### config.mk
export PLATFORM = asap7
export DESIGN_NAME = quad_step_decoder
export DESIGN_NICKNAME = d
export VERILOG_FILES = /design/src/rtl/quad_step_decoder.sv
export SDC_FILE = /design/constraint.sdc
export NUM_CORES = 1
export LEC_CHECK = 0
export ABC_AREA = 1
export BUFFER_PORTS_ARGS = -buffer_cell BUFx3_ASAP7_75t_R
export CORE_MARGIN = 1.2
export CORE_UTILIZATION = 55
export CORNER = BC
export CTS_CLUSTER_SIZE = 24
export DETAILED_ROUTE_END_ITERATION = 8
export PLACE_DENSITY = 0.88
export SLEW_MARGIN = 20
export SYNTH_ARGS = -nofsm -noshare
export SYNTH_HDL_FRONTEND = slang
export SYNTH_SLANG_ARGS = --single-unit
### constraint.sdc
# times in ps, capacitances in fF
create_clock -name clk -period 370 [get_ports clk]
set_input_delay 18.5 -clock clk [delete_from_list [all_inputs] [get_ports clk]]
set_output_delay 18.5 -clock clk [all_outputs]
set_load 10 [all_outputs]
### src/rtl/quad_step_decoder.sv
// Quadrature encoder front end: synchronises A/B/index, decodes x4 steps into en/dir pulses
// and index rises into ld pulses. Define QUAD_FILTER_EN to compile in per-input glitch filters.
module quad_step_decoder #(
  parameter int         SYNC_STAGES = 2,
  parameter int         FILT_CYCLES = 4,
  parameter logic [3:0] HOME_VAL    = 4'b0000
) (
  input  logic       clk,
  input  logic       rst,
  input  logic       a_in,
  input  logic       b_in,
  input  logic       idx_in,
  input  logic       err_clr,
  output logic       en,
  output logic       dir,
  output logic       ld,
  output logic [3:0] ld_val,
  output logic       err
);

  // state  | meaning
  // ARM    | settling after reset; prev_ab/prev_i track inputs, no outputs
  // RUN    | decode steps and index rises
  // RESYNC | one cycle with en suppressed while prev_ab reloads after an illegal jump

  typedef enum logic [1:0] {ARM, RUN, RESYNC} state_t;

`ifdef QUAD_FILTER_EN
  localparam bit FILT_EN = 1'b1;
`else
  localparam bit FILT_EN = 1'b0;
`endif
  localparam int ARM_LEN = SYNC_STAGES + (FILT_EN ? FILT_CYCLES : 0);
  localparam int ARM_W   = (ARM_LEN > 15) ? 5 : 4;
  localparam logic [ARM_W-1:0] ARM_INIT = ARM_W'(ARM_LEN);

  logic [SYNC_STAGES-1:0] a_sync, b_sync, i_sync;
  logic [2:0]             raw;
  logic                   sa, sb, si;

  always_ff @(posedge clk or posedge rst) begin
    if (rst) begin
      a_sync <= '0;
      b_sync <= '0;
      i_sync <= '0;
    end else begin
      a_sync <= {a_sync[SYNC_STAGES-2:0], a_in};
      b_sync <= {b_sync[SYNC_STAGES-2:0], b_in};
      i_sync <= {i_sync[SYNC_STAGES-2:0], idx_in};
    end
  end

  assign raw = {a_sync[SYNC_STAGES-1], b_sync[SYNC_STAGES-1], i_sync[SYNC_STAGES-1]};

`ifdef QUAD_FILTER_EN
  localparam logic [3:0] FC_LAST = 4'(FILT_CYCLES - 1);
  logic [2:0]      filt;
  logic [2:0][3:0] fcnt;

  // Output follows the input only after FILT_CYCLES consecutive cycles of disagreement.
  always_ff @(posedge clk or posedge rst) begin
    if (rst) begin
      filt <= '0;
      fcnt <= '0;
    end else begin
      for (int j = 0; j < 3; j++) begin
        if (raw[j] == filt[j]) begin
          fcnt[j] <= 4'd0;
        end else if (fcnt[j] == FC_LAST) begin
          filt[j] <= raw[j];
          fcnt[j] <= 4'd0;
        end else begin
          fcnt[j] <= fcnt[j] + 4'd1;
        end
      end
    end
  end

  assign {sa, sb, si} = filt;
`else
  assign {sa, sb, si} = raw;
`endif

  state_t           state, state_n;
  logic [ARM_W-1:0] arm_cnt, arm_cnt_n;
  logic [1:0]       prev_ab, prev_ab_n, cur_ab;
  logic             prev_i, prev_i_n;
  logic             en_n, dir_n, ld_n, err_n;
  logic             fwd, rev, illegal, idx_rise;

  always_ff @(posedge clk or posedge rst) begin
    if (rst) begin
      state   <= ARM;
      arm_cnt <= ARM_INIT;
      prev_ab <= 2'b00;
      prev_i  <= 1'b0;
      en      <= 1'b0;
      dir     <= 1'b1;
      ld      <= 1'b0;
      err     <= 1'b0;
    end else begin
      state   <= state_n;
      arm_cnt <= arm_cnt_n;
      prev_ab <= prev_ab_n;
      prev_i  <= prev_i_n;
      en      <= en_n;
      dir     <= dir_n;
      ld      <= ld_n;
      err     <= err_n;
    end
  end

  always_comb begin
    state_n   = state;
    arm_cnt_n = arm_cnt;
    cur_ab    = {sa, sb};
    prev_ab_n = cur_ab;
    prev_i_n  = si;
    en_n      = 1'b0;
    dir_n     = dir;
    ld_n      = 1'b0;
    err_n     = err_clr ? 1'b0 : err;

    fwd = (prev_ab == 2'b00 && cur_ab == 2'b10) || (prev_ab == 2'b10 && cur_ab == 2'b11) ||
          (prev_ab == 2'b11 && cur_ab == 2'b01) || (prev_ab == 2'b01 && cur_ab == 2'b00);
    rev = (prev_ab == 2'b00 && cur_ab == 2'b01) || (prev_ab == 2'b01 && cur_ab == 2'b11) ||
          (prev_ab == 2'b11 && cur_ab == 2'b10) || (prev_ab == 2'b10 && cur_ab == 2'b00);
    illegal  = (cur_ab == ~prev_ab);
    idx_rise = si & ~prev_i;

    case (state)
      ARM: begin
        if (arm_cnt == '0) state_n = RUN;
        else               arm_cnt_n = arm_cnt - 1'b1;
      end
      RUN: begin
        ld_n = idx_rise;
        // A home load overrides a step decoded in the same cycle.
        if ((fwd || rev) && !idx_rise) begin
          en_n  = 1'b1;
          dir_n = fwd;
        end
        if (illegal) begin
          err_n   = 1'b1;
          state_n = RESYNC;
        end
      end
      RESYNC: begin
        ld_n    = idx_rise;
        state_n = RUN;
      end
      default: state_n = ARM;
    endcase
  end

  assign ld_val = HOME_VAL;

endmodule

== Word level (Yosys, flattened, before mapping) ==
Cells that the tools add are included.

* Register bits: 19
* Input port bits: 6
* Word-level logic and storage cells: 61

* Add/subtract/negate cells: 1
* Eq/ne operators: 11
* Muxes and demuxes: 9
* Bitwise gates (word level): 4
* Reduce and logical (&&, ||, !) cells: 25

{| class="wikitable"
|+ Operators by type and width
! kind !! number
|-
| $eq A2 B2 Y1 const B || 5
|-
| $logic_and A1 B1 Y1 || 9
|-
| $logic_or A1 B1 Y1 || 7
|-
| $eq A2 B1 Y1 const B || 3
|-
| $logic_not A2 Y1 || 3
|-
| $mux W1 || 6
|-
| $pmux W2 S3 || 1
|-
| $reduce_and A2 Y1 || 3
|-
| $logic_not A4 Y1 || 1
|-
| $mux W2 || 2
|-
| $ne A2 B2 Y1 const B || 2
|-
| $sub A4 B1 Y4 const B || 1
|-
| $eq A2 B2 Y1 || 1
|-
| $not A1 Y1 || 2
|-
| $not A2 Y2 || 1
|-
| $reduce_or A2 Y1 || 1
|-
| $and A1 B1 Y1 || 1
|-
| $logic_not A1 Y1 || 1
|}

== Longest topological paths before layout ==
Gate-level depths: netlist of the first run.

* Depth in word-level cells: 9
* Gate-level depth with buffers: 7
* Gate-level depth less buffers: 7

== Worst setup path before layout of the first run ==
No wires, ideal clock.

* Kind: register -> register
* Start point: reg state[0]
* End point: reg arm_cnt[2]
* Library setup time: 14.7 ps
* Data arrival time: 125.3 ps
* Required time: 355.3 ps
* Path slack: 230.0 ps
* Stages on the path, launching flop included: 5
* Clock period less this slack: 140.0 ps
* Path through: DFFASRHQNx1 > NAND2x1 > AO21x1 > NOR2x1 > XNOR2x2

* Cells in the longest elaborated chain, start to end: 2

{| class="wikitable"
|+ RTL lines
! item !! line !! RTL
|-
| start, declared || 84 || <nowiki>state_t state, state_n;</nowiki>
|-
| start signal, assigned || 102 || <nowiki>state <= state_n;</nowiki>
|-
| $logic_not A2 Y1 || 131 || <nowiki>case (state)</nowiki>
|-
| $reduce_and A2 Y1 (no line) || - ||
|-
| end signal, assigned || 103 || <nowiki>arm_cnt <= arm_cnt_n;</nowiki>
|-
| end, declared || 85 || <nowiki>logic [ARM_W-1:0] arm_cnt, arm_cnt_n;</nowiki>
|}

No other way between the ends.
A chain may end at the register's enable or synchronous reset.

== Final worst setup path of the first run ==
Same ends and word-level chain as after synthesis.

==> results of run 1 <==
## final timing paths
| kind | start | end | depth (start not counted) |
|---|---|---|---|
| max | state[0] | arm_cnt[2] | 4 |
| max in group asynchronous | rst | dir | 2 |
| min in group asynchronous | rst | prev_i | 2 |
| max reg2reg | state[0] | arm_cnt[2] | 4 |
| min reg2reg | i_sync[0] | i_sync[1] | 1 |
| min | b_in | b_sync[0] | 3 |
## where the power goes
part	internal [mW]	switching, mW	total (mW)
Combinational	0.0296	0.0525	0.0821
Sequential	0.0703	0.00893	0.0793
Clock	0.0292	0.0233	0.0525
## Yosys cell counts
cell type | count | area, sq um
AND3x1 | 2 | 0.175
AOI21x1 | 1 | 0.117
XOR2x1 | 2 | 0.350
AO21x1 | 4 | 0.350
NAND2x2 | 2 | 0.292
INVx2 | 1 | 0.0583
AND2x2 | 2 | 0.175
NOR2x2 | 2 | 0.292
XOR2x2 | 2 | 0.321
TIEHIx1 | 1 | 0.0437
INVx3 | 1 | 0.0729
TIELOx1 | 1 | 0.0437
XNOR2x2 | 4 | 0.642
NAND2x1 | 5 | 0.437
NOR2x1 | 7 | 0.612
AND2x4 | 1 | 0.146
XNOR2x1 | 2 | 0.350
INVx1 | 16 | 0.700
OAI21x1 | 3 | 0.350
DFFASRHQNx1 | 19 | 7.20
BUFx2 | 4 | 0.292
## cell type report
cell class | count | area share (%)
Clock buffer | 4 | 2.76
Inverter | 18 | 5.07
Multi-Input combinational cell | 39 | 28.1
Sequential cell | 19 | 44.0
Tap cell | 34 | 6.05
Tie cell | 23 | 6.14
Timing Repair Buffer | 16 | 7.92
## cell families (layout without fill, tap and decap cells)
kind of cell           after synthesis  count (layout)  share of synthesized area [%]
AND/OR/NAND/NOR                     21              21                           16.3
AO/OA/AOI/OAI                        8               8                           6.27
other                                2              23                          0.672
flip-flops                          19              19                           55.3
XOR/XNOR                            10              10                           12.8
buffers and inverters               22              38                           8.62
## repair_timing
action | in CTS | in global routing
hold endpoints to repair | 4 | 0
setup buffers | 0 | 0
hold buffers | 7 | 0
## worst max-delay path: cells and delay by family (launching register included)
family	cells	cell delay [ps]
XOR/XNOR	1	21
AND/OR/NAND/NOR	2	33
flip-flops	1	59
AO/OA/AOI/OAI	1	24
## routing by layer
metal	part of all wire, %	GRT usage [%]	up-vias
M7	0	0	-
M3	54	9.58	38
M2	31	8.00	388
M1	-	-	276
M5	3.7	2.00	0
M6	0	0	0
M4	9.9	2.27	8
## registers in the layout, indices dropped and copies added, names as in the netlist
name / cells
i_sync: 2
prev_i: 1
dir: 1
arm_cnt: 4
ld: 1
b_sync: 2
state: 2
a_sync: 2
en: 1
err: 1
prev_ab: 2
## through the flow
step	hold WS [ps]	utilization (%)	instances
after detailed placement	18.8	69.9	142
final	4.01	74.3	153
after global routing	2.24	74.3	153
after floorplan	8.53	-	103
after global placement	18.7	69.9	142
after CTS	3.80	74.3	153
==> results.md, run 1 <==
* Status: completed
* GRT Total Usage at roughly 4.5%
* RSZ-0062 raised after global routing: no
* Antenna-violating nets left at 0
* Clock Skew at 2.64 ps
* Setup TNS at 0 ps
* Global-route wire length before repair at roughly 290 um
* CP Capture Type: flip-flop
* DRC violations left at 0
* Initial Utilization at just under 60%
* Total power at approximately 210 uW
* Initial DRC count at 3
* CTS tree: done
* PD cells at between 10000 and 15000 nW/um^2
* CP max FO at 4
* DIE HEIGHT at about 7.3 um
* Commonest non-fill, non-tap cells in the layout: DFFASRHQNx1, TIEHIx1, INVx1, BUFx2, BUFx3
* Worst-path clk slew at roughly 24 ps
* Setup ws final at about 220 ps
* Filler cells at 97
* Final Slew Violations at 0
* Max_slew headroom at 63.6%
* DPL Wire Length at roughly 140 um
* Period minus WS final at 147 ps
* Sequential share of the synthesized area at a little under three fifths
* Pin count of the biggest net entering global routing at 20
* Min-delay worst type: in -> reg
* Fin area at between 15 and 20 sq um
* Die ar. at roughly 53 sq um
* Final setup fails at 0
* Avg Inst Size Synth at between 0.15 and 0.2 sq um
* Worst path cell trace: NAND2x1 -> AO21x1 -> NOR2x1 -> XNOR2x2
* Reg2Reg Setup Slack at 223 ps
* Worst-Skew Late Latency at ~33 ps
* Drt wl/cell at around 1.1 um
* M3 WL at 88 um
* Worst VDD drop at around 5200 uV
* Critical Path Source Type: flip-flop
* Final Hold Viols at 0
* CP arrival at about 170 ps
* Dpl cell area at approximately 15 sq um
* Slowest stage cell, crit path: DFFASRHQNx1
* Boundary Pins at 14
* Vias per cell at around 4.6
* Measured slew at the worst slew-check pin at roughly 120 ps
* P&R area growth vs syn at 25.9%
* # Max-Cap Violations at 0
* H-tree Lvls at 1
* Drt total wl at between 150 and 200 um
* Pre-CTS WS at around 230 ps
* Antenna cells at 0
* Die W at just over 7 um
* Port buffer count at 9
* Netlist Area Pre-Place at around 13 sq um
* PostCTS Resize Cnt at 0
* Leakage power at 7.50 nW
* Crit path largest cell delay at ~59 ps
* Core box area at between 20 and 25 sq um
* Maximum clock path buffer count at 2
* Clock sink total at 19
* Share of layout cells above drive strength 1 at between 20 and 30%
* M2 wire length at 51 um
* Crit Path Category: reg -> reg
* Via count at 710
* TritonRoute pass-1 iters at 2
* RD Place Congestion at between 0.4 and 0.5
* Post-Synthesis Cells at 82
* # rows at 17
* Remaining Overflow, GRT at 0
* Register area at 7.20 sq um
* Fmax achieved at ~6800 MHz
* Clk root buf: BUFx2
* Vias in the first global route at 702
* Total CTS buffers at 3
* Yosys Warn Count at 1
* Cell variety after synth at 21
* Final #Nets at around 130
* M4 WL at 16 um
* Multi-input logic area at 4.61 sq um
* CP required at about 390 ps
* #FFs+latches synth at 19
* Final Cycle Share at 39.7%
Power figures use the tool's default switching activity.
==> inputs of run 2 (changes only) <==
Settings changed: CORE_UTILIZATION 55 to 50, PLACE_DENSITY 0.88 to 0.85.
Clock period 370 ps to 130 ps, I/O delays scaled along.
==> results.md, run 2 (synthesis results as in run 1) <==
* Clock Skew at 2.86 ps (+0.221 ps)
* Worst-path clk slew at 23 ps (about the same)
* Vias in the first global route at 830 (+18%)
* GRT Total Usage at 4.86% (+0.41 points)
* Fmax achieved at 7140 MHz (+4.9%)
* Via count at 759 (+6.9%)
* GR M2 Demand/Resource at 10.3% (+2.3 points)
* Commonest non-fill, non-tap cell in the layout: BUFx3
* Port buffer count at 9 (unchanged)
* CP required at 151 ps (-242 ps)
* Period minus WS final at 140 ps (-6.92 ps)
* Pin count of the biggest net entering global routing at 12 (-40%)
* # Max-Cap Violations at 0 (unchanged)
* Initial Utilization at 53.3% (-5.7 points)
* Drt total wl at 194 um (+20%)
* Global route hottest layer: M2
* Share of layout cells above drive strength 1 at 41.8% (+12 points)
* Clk root buf: BUFx2
* CP arrival at 161 ps (-9 ps)
* CP max FO at 4 (unchanged)
* M3 WL at 98 um (+11%)
* Boundary Pins at 14 (unchanged)
* Crit Path Category: reg -> reg
* Vias per cell at 4.29 (-7.6%)
* Max FFs per register at 4 (unchanged)
* Global Route M3 Usage at 9.97% (+0.39 points)
* Status: finished with violations
* Antenna-violating nets left at 0 (unchanged)
* Final core utilization at 74.6% (+0.32 points)
* # rows at 18 (+1)
* Setup ws final at -10.1 ps (-233 ps)
* Final Slew Violations at 0 (unchanged)
* Clock sink total at 19 (unchanged)
* Worst VDD drop at 14400 uV (+170%)
* Commonest non-fill, non-tap cells in the layout: BUFx3, DFFASRHQNx1, TIEHIx1, BUFx2, INVx1
* Max_slew headroom at 81.6% (+18 points)
* Global-route wire length before repair at 356 um (+23%)
* H-tree Lvls at 1 (unchanged)
* M2 wire length at 74 um (+45%)
* CP Capture Type: flip-flop
* CTS tree: done
* Maximum clock path buffer count at 2 (unchanged)
* Die W at 7.50 um (+3.3%)
* Leakage power at 9.14 nW (+22%)
* Total CTS buffers at 3 (unchanged)
* Worst-Skew Late Latency at 33 ps (about the same)
* Final #Nets at 148 (+17%)
* Antenna cells at 0 (unchanged)
* DRC violations left at 0 (unchanged)
* M4 WL at 16 um (unchanged)
* TritonRoute pass-1 iters at 4 (+2)
* Biggest register: arm_cnt
* P&R area growth vs syn at 39.9%
* Global Route M4 Usage at 1.96% (-0.32 points)
* Pre-CTS WS at -7.78 ps (-233 ps)
* Drt wl/cell at 1.10 um (+3.5%)
* RD Place Congestion at 0.485 (-1.4%)
* DIE HEIGHT at 7.50 um (+3.3%)
* Critical Path Source Type: flip-flop
* Final setup fails at 7 (+7)
* RSZ-0062 raised after global routing: yes
* Failing checks: setup timing
* Final Cycle Share at 108% (+68 points)
* Remaining Overflow, GRT at 0 (unchanged)
* Core box area at 24.4 sq um (+11%)
* Measured slew at the worst slew-check pin at 58.8 ps (-57.6 ps)
* PD cells at 34000 nW/um^2 (+160%)
* Die ar. at 56.3 sq um (+6.6%)
* Initial DRC count at 9 (+6)
* Setup TNS at -32.1 ps (-32.1 ps)
* DPL Wire Length at 149 um (+10%)
* Final Hold Viols at 0 (unchanged)
* Min-delay worst type: in -> reg
[run 2: final cells by class]
class	instances	area, sq um
clock buffers	4	0.292
fillers	96	6.20
inverters	18	0.846
multi-input cells	39	4.62
flip-flops and latches	19	7.20
well taps	36	1.05
tie cells	23	1.01
repair buffers	38	3.19
[run 2: routing by layer]
layer	vias up	share of wire, %
M7	-	0
M6	0	0
M5	0	2.1
M4	6	8.2
M3	33	51
M2	400	38
M1	320	-
[run 2: what timing repair did]
action | in CTS | in global routing
hold endpoints to repair | 12 | 0
hold buffers | 13 | 0
setup buffers | 4 | 0
endpoints found under the setup margin | 7 | 9
gates resized for setup | 1 | 0
pin swaps | 2 | 2
[run 2: worst paths after layout]
path	start	to	slack, ps	cells past startpoint
setup / recovery	prev_ab[0]	err	-10	4
hold / removal	b_in	b_sync[0]	4	4
setup reg to reg	prev_ab[0]	err	-10	4
hold reg to reg	i_sync[0]	i_sync[1]	32	1
max in group asynchronous	rst	state[1]	79	5
min in group asynchronous	rst	en	5	4
[run 2: where the power goes]
part	switching (mW)	leakage (nW)	internal, mW
sequential	0.0207	2.13	0.200
clock	0.0650	0.174	0.0412
combinational	0.166	6.84	0.125
[run 2: worst max-delay path, cell delays in order (launching register included)]
cell	delay (ps)
DFFASRHQNx1	59
XNOR2x2	33
NOR2x2	9
AND2x4	14
AO21x1	11
[run 2: per-stage QoR]
stage                     instance area, sq um  hold WS, ps  total power [mW]  instances
after floorplan                           14.0        -3.47             0.425        103
after global placement                    16.5         6.75             0.501        156
after detailed placement                  16.5         6.77             0.503        156
after CTS                                 18.2         3.81             0.620        177
after global routing                      18.2         3.34             0.640        177
final                                     18.2         4.21             0.618        177
==> inputs of run 3 (changes only) <==
Settings changed: ABC_AREA 1 to unset, CORE_UTILIZATION 50 to 49, PLACE_DENSITY 0.85 to 0.84.
==> results.md, run 3 <==
* CP arrival at 155 ps (-6 ps)
* Antenna-violating nets left at 0 (unchanged)
* Final setup fails at 2 (-5)
* #FFs+latches synth at 19 (unchanged)
* Initial DRC count at 2 (-7)
* Biggest register: arm_cnt
* Sequential share of the synthesized area at 60.0% (+4.7 points)
* Critical Path Source Type: flip-flop
* Final Slew Violations at 0 (unchanged)
* Measured slew at the worst slew-check pin at 88.6 ps (+29.8 ps)
* DRC violations left at 0 (unchanged)
* Clock sink total at 19 (unchanged)
* DPL Wire Length at 132 um (-12%)
* # Max-Cap Violations at 0 (unchanged)
* Most frequent cell after synthesis: DFFASRHQNx1
* Setup ws final at -4.32 ps (+5.81 ps)
* Slowest stage cell, crit path: DFFASRHQNx1
* Via count at 700 (-7.8%)
* Max_slew headroom at 72.3% (-9.3 points)
* Global-route wire length before repair at 314 um (-12%)
* CTS tree: done
* M2 wire length at 51 um (-31%)
* Failing checks: setup timing
* Final Hold Viols at 0 (unchanged)
* Placed insts at 139 (-11%)
* Synth top area cells: DFFASRHQNx1, INVx1, XOR2x2
* Setup TNS at -7.65 ps (+24.5 ps)
* Yosys Warn Count at 1 (unchanged)
* Core box area at 22.3 sq um (-8.6%)
* GRT Total Usage at 4.81% (-0.048 points)
* Worst Setup SP: b_sync[1]
* Total CTS buffers at 3 (unchanged)
* TritonRoute pass-1 iters at 4 (unchanged)
* PD cells at 29800 nW/um^2 (-12%)
* Worst r2r dst: state[1]
* Uppermost layer routed: M5
* R2R cell count at 4 (unchanged)
* Clock Skew at 2.13 ps (-0.733 ps)
* Max FFs per register at 4 (unchanged)
* PostCTS Resize Cnt at 0 (-1)
* Asr flop ratio synth at 100% (unchanged)
* Pin count of the biggest net entering global routing at 15 (+3)
* DIE HEIGHT at 7.35 um (-2.1%)
* Vias in the first global route at 712 (-14%)
* R2r startpoint: b_sync[1]
* Remaining Overflow, GRT at 0 (unchanged)
* Final #Nets at 130 (-12%)
* Worst VDD drop at 10600 uV (-27%)
* Avg Inst Size Synth at 0.162 sq um (+2.1%)
* RD Place Congestion at 0.476 (-1.9%)
* Crit Path Category: reg -> reg
* Maximum clock path buffer count at 2 (unchanged)
* CP max FO at 3 (-1)
* Initial Utilization at 53.8% (+0.44 points)
* Most used DFF post-synth: DFFASRHQNx1
* M3 WL at 97 um (-1.0%)
* Port buffer count at 9 (unchanged)
* Crit path largest cell delay at 52 ps (-7 ps)
* Min-delay worst type: in -> async
* Yosys top cell area share at 60.0% (+4.7 points)
* Drt total wl at 172 um (-11%)
* H-tree Lvls at 1 (unchanged)
* Worst-path clk slew at 22 ps (about the same)
* Share of layout cells above drive strength 1 at 38.2% (-3.6 points)
* Fmax achieved at 7440 MHz (+4.3%)
* WHS at 0.610 ps (-3.60 ps)
* Status: finished with violations
* Commonest non-fill, non-tap cells in the layout: DFFASRHQNx1, TIEHIx1, INVx1, BUFx2, BUFx3
* Post-Synthesis Cells at 74 (-9.8%)
* Boundary Pins at 14 (unchanged)
* Antenna cells at 0 (unchanged)
* Leakage power at 7.30 nW (-20%)
* CP endpoint: state[1]
* CP Capture Type: flip-flop
* RSZ-0062 raised after global routing: yes
* Die W at 7.35 um (-2.1%)
* Cell variety after synth at 23 (+9.5%)
* Clk root buf: BUFx2
* Period minus WS final at 134 ps (-5.81 ps)
* Post-Layout Cell Count at 157 (-11%)
* Post-synth top area cell: DFFASRHQNx1
* # rows at 17 (-1)
* M4 WL at 16 um (unchanged)
* Die ar. at 54.0 sq um (-4.1%)
* CP required at 150 ps (about the same)
* Final Cycle Share at 103% (-4.5 points)
* Drt wl/cell at 1.10 um (about the same)
* Worst-Skew Late Latency at 33 ps (about the same)
* Netlist Area Pre-Place at 12.0 sq um (-7.8%)
* Reg2Reg Setup Slack at -4 ps (+6 ps)
* Total power at 481 uW (-22%)
* Vias per cell at 4.46 (+4.0%)
* Worst path cell trace: XOR2x2 -> NAND2x1 -> OR3x1 -> INVx1
* Commonest cells post-synth: DFFASRHQNx1, INVx1, AO21x1, BUFx2, XOR2x2
* P&R area growth vs syn at 34.3%
-- run 3: changes by cell type in the layout (fill, tap and decap cells not counted), sizes merged, moves of 4 or more --
cell	delta
BUF	-9
NOR2	-8
NAND2	-5
XNOR2	-4
-- run 3: critical path, delay by kind of cell (launching register included) --
family                    cells  cell delay, ps
buffers and inverters         1               8
and+or+nand+nor               2              33
DFF                           1              52
xor gates and xnor gates      1              29
-- run 3: layer usage --
layer / vias to the layer above / track usage (%)
M4: 9 / 2.57
M5: 0 / 2.06
M2: 376 / 7.79
M1: 292 / -
M6: 0 / 0
M3: 23 / 11.0
M7: - / 0
-- run 3: report_power, final --
part           switching (mW)  total [mW]  internal, mW
logic                   0.101       0.176        0.0746
registers              0.0137       0.200         0.186
clock network          0.0645       0.106        0.0412
-- run 3: through the flow --
step / utilization (%) / area (sq um) / setup slack [ps]
finish: 72.2 / 16.1 / -4.32
global route: 72.2 / 16.1 / -8.01
CTS: 71.8 / 16.0 / -4.51
detailed placement: 66.3 / 14.8 / -3.66
global placement: 66.3 / 14.8 / -0.162
floorplan: - / 12.9 / 0.916
-- run 3: worst min path at each step --
stage                     slack [ps]  cells past startpoint  startpoint          to
final                            0.6                      3         rst  arm_cnt[3]
after CTS                        0.3                      3         rst  arm_cnt[3]
after global placement             7                      1      idx_in   i_sync[0]
after detailed placement           7                      1      idx_in   i_sync[0]
after global routing             0.6                      3         rst  arm_cnt[3]
after floorplan                   -3                      0        a_in   a_sync[0]
-- run 3: cell type report --
| class | count | area, sq um |
|---|---|---|
| clock buffers | 4 | 0.292 |
| multi-input cells | 29 | 3.41 |
| repair buffers | 29 | 2.35 |
| inverters | 19 | 0.860 |
| well taps | 34 | 0.991 |
| fillers | 126 | 6.20 |
| flip-flops and latches | 19 | 7.20 |
| tie cells | 23 | 1.01 |
-- run 3: cell families (layout without fill, tap and decap cells) --
family | Yosys count | count (layout) | share of synthesized area [%]
flip-flops | 19 | 19 | 60.0
other | 2 | 23 | 0.729
AO/OA/AOI/OAI | 13 | 13 | 11.9
AND/OR/NAND/NOR | 10 | 10 | 8.51
buffers and inverters | 24 | 52 | 10.8
XOR/XNOR | 6 | 6 | 8.02
-- run 3: repair_timing --
| action | 4_1_cts | 5_1_grt |
|---|---|---|
| hold buffers | 13 | 0 |
| setup buffers | 0 | 1 |
| pin swaps | 5 | 5 |
| cloned | 0 | 0 |
| setup endpoints to repair | 2 | 7 |
| hold endpoints to repair | 15 | 0 |
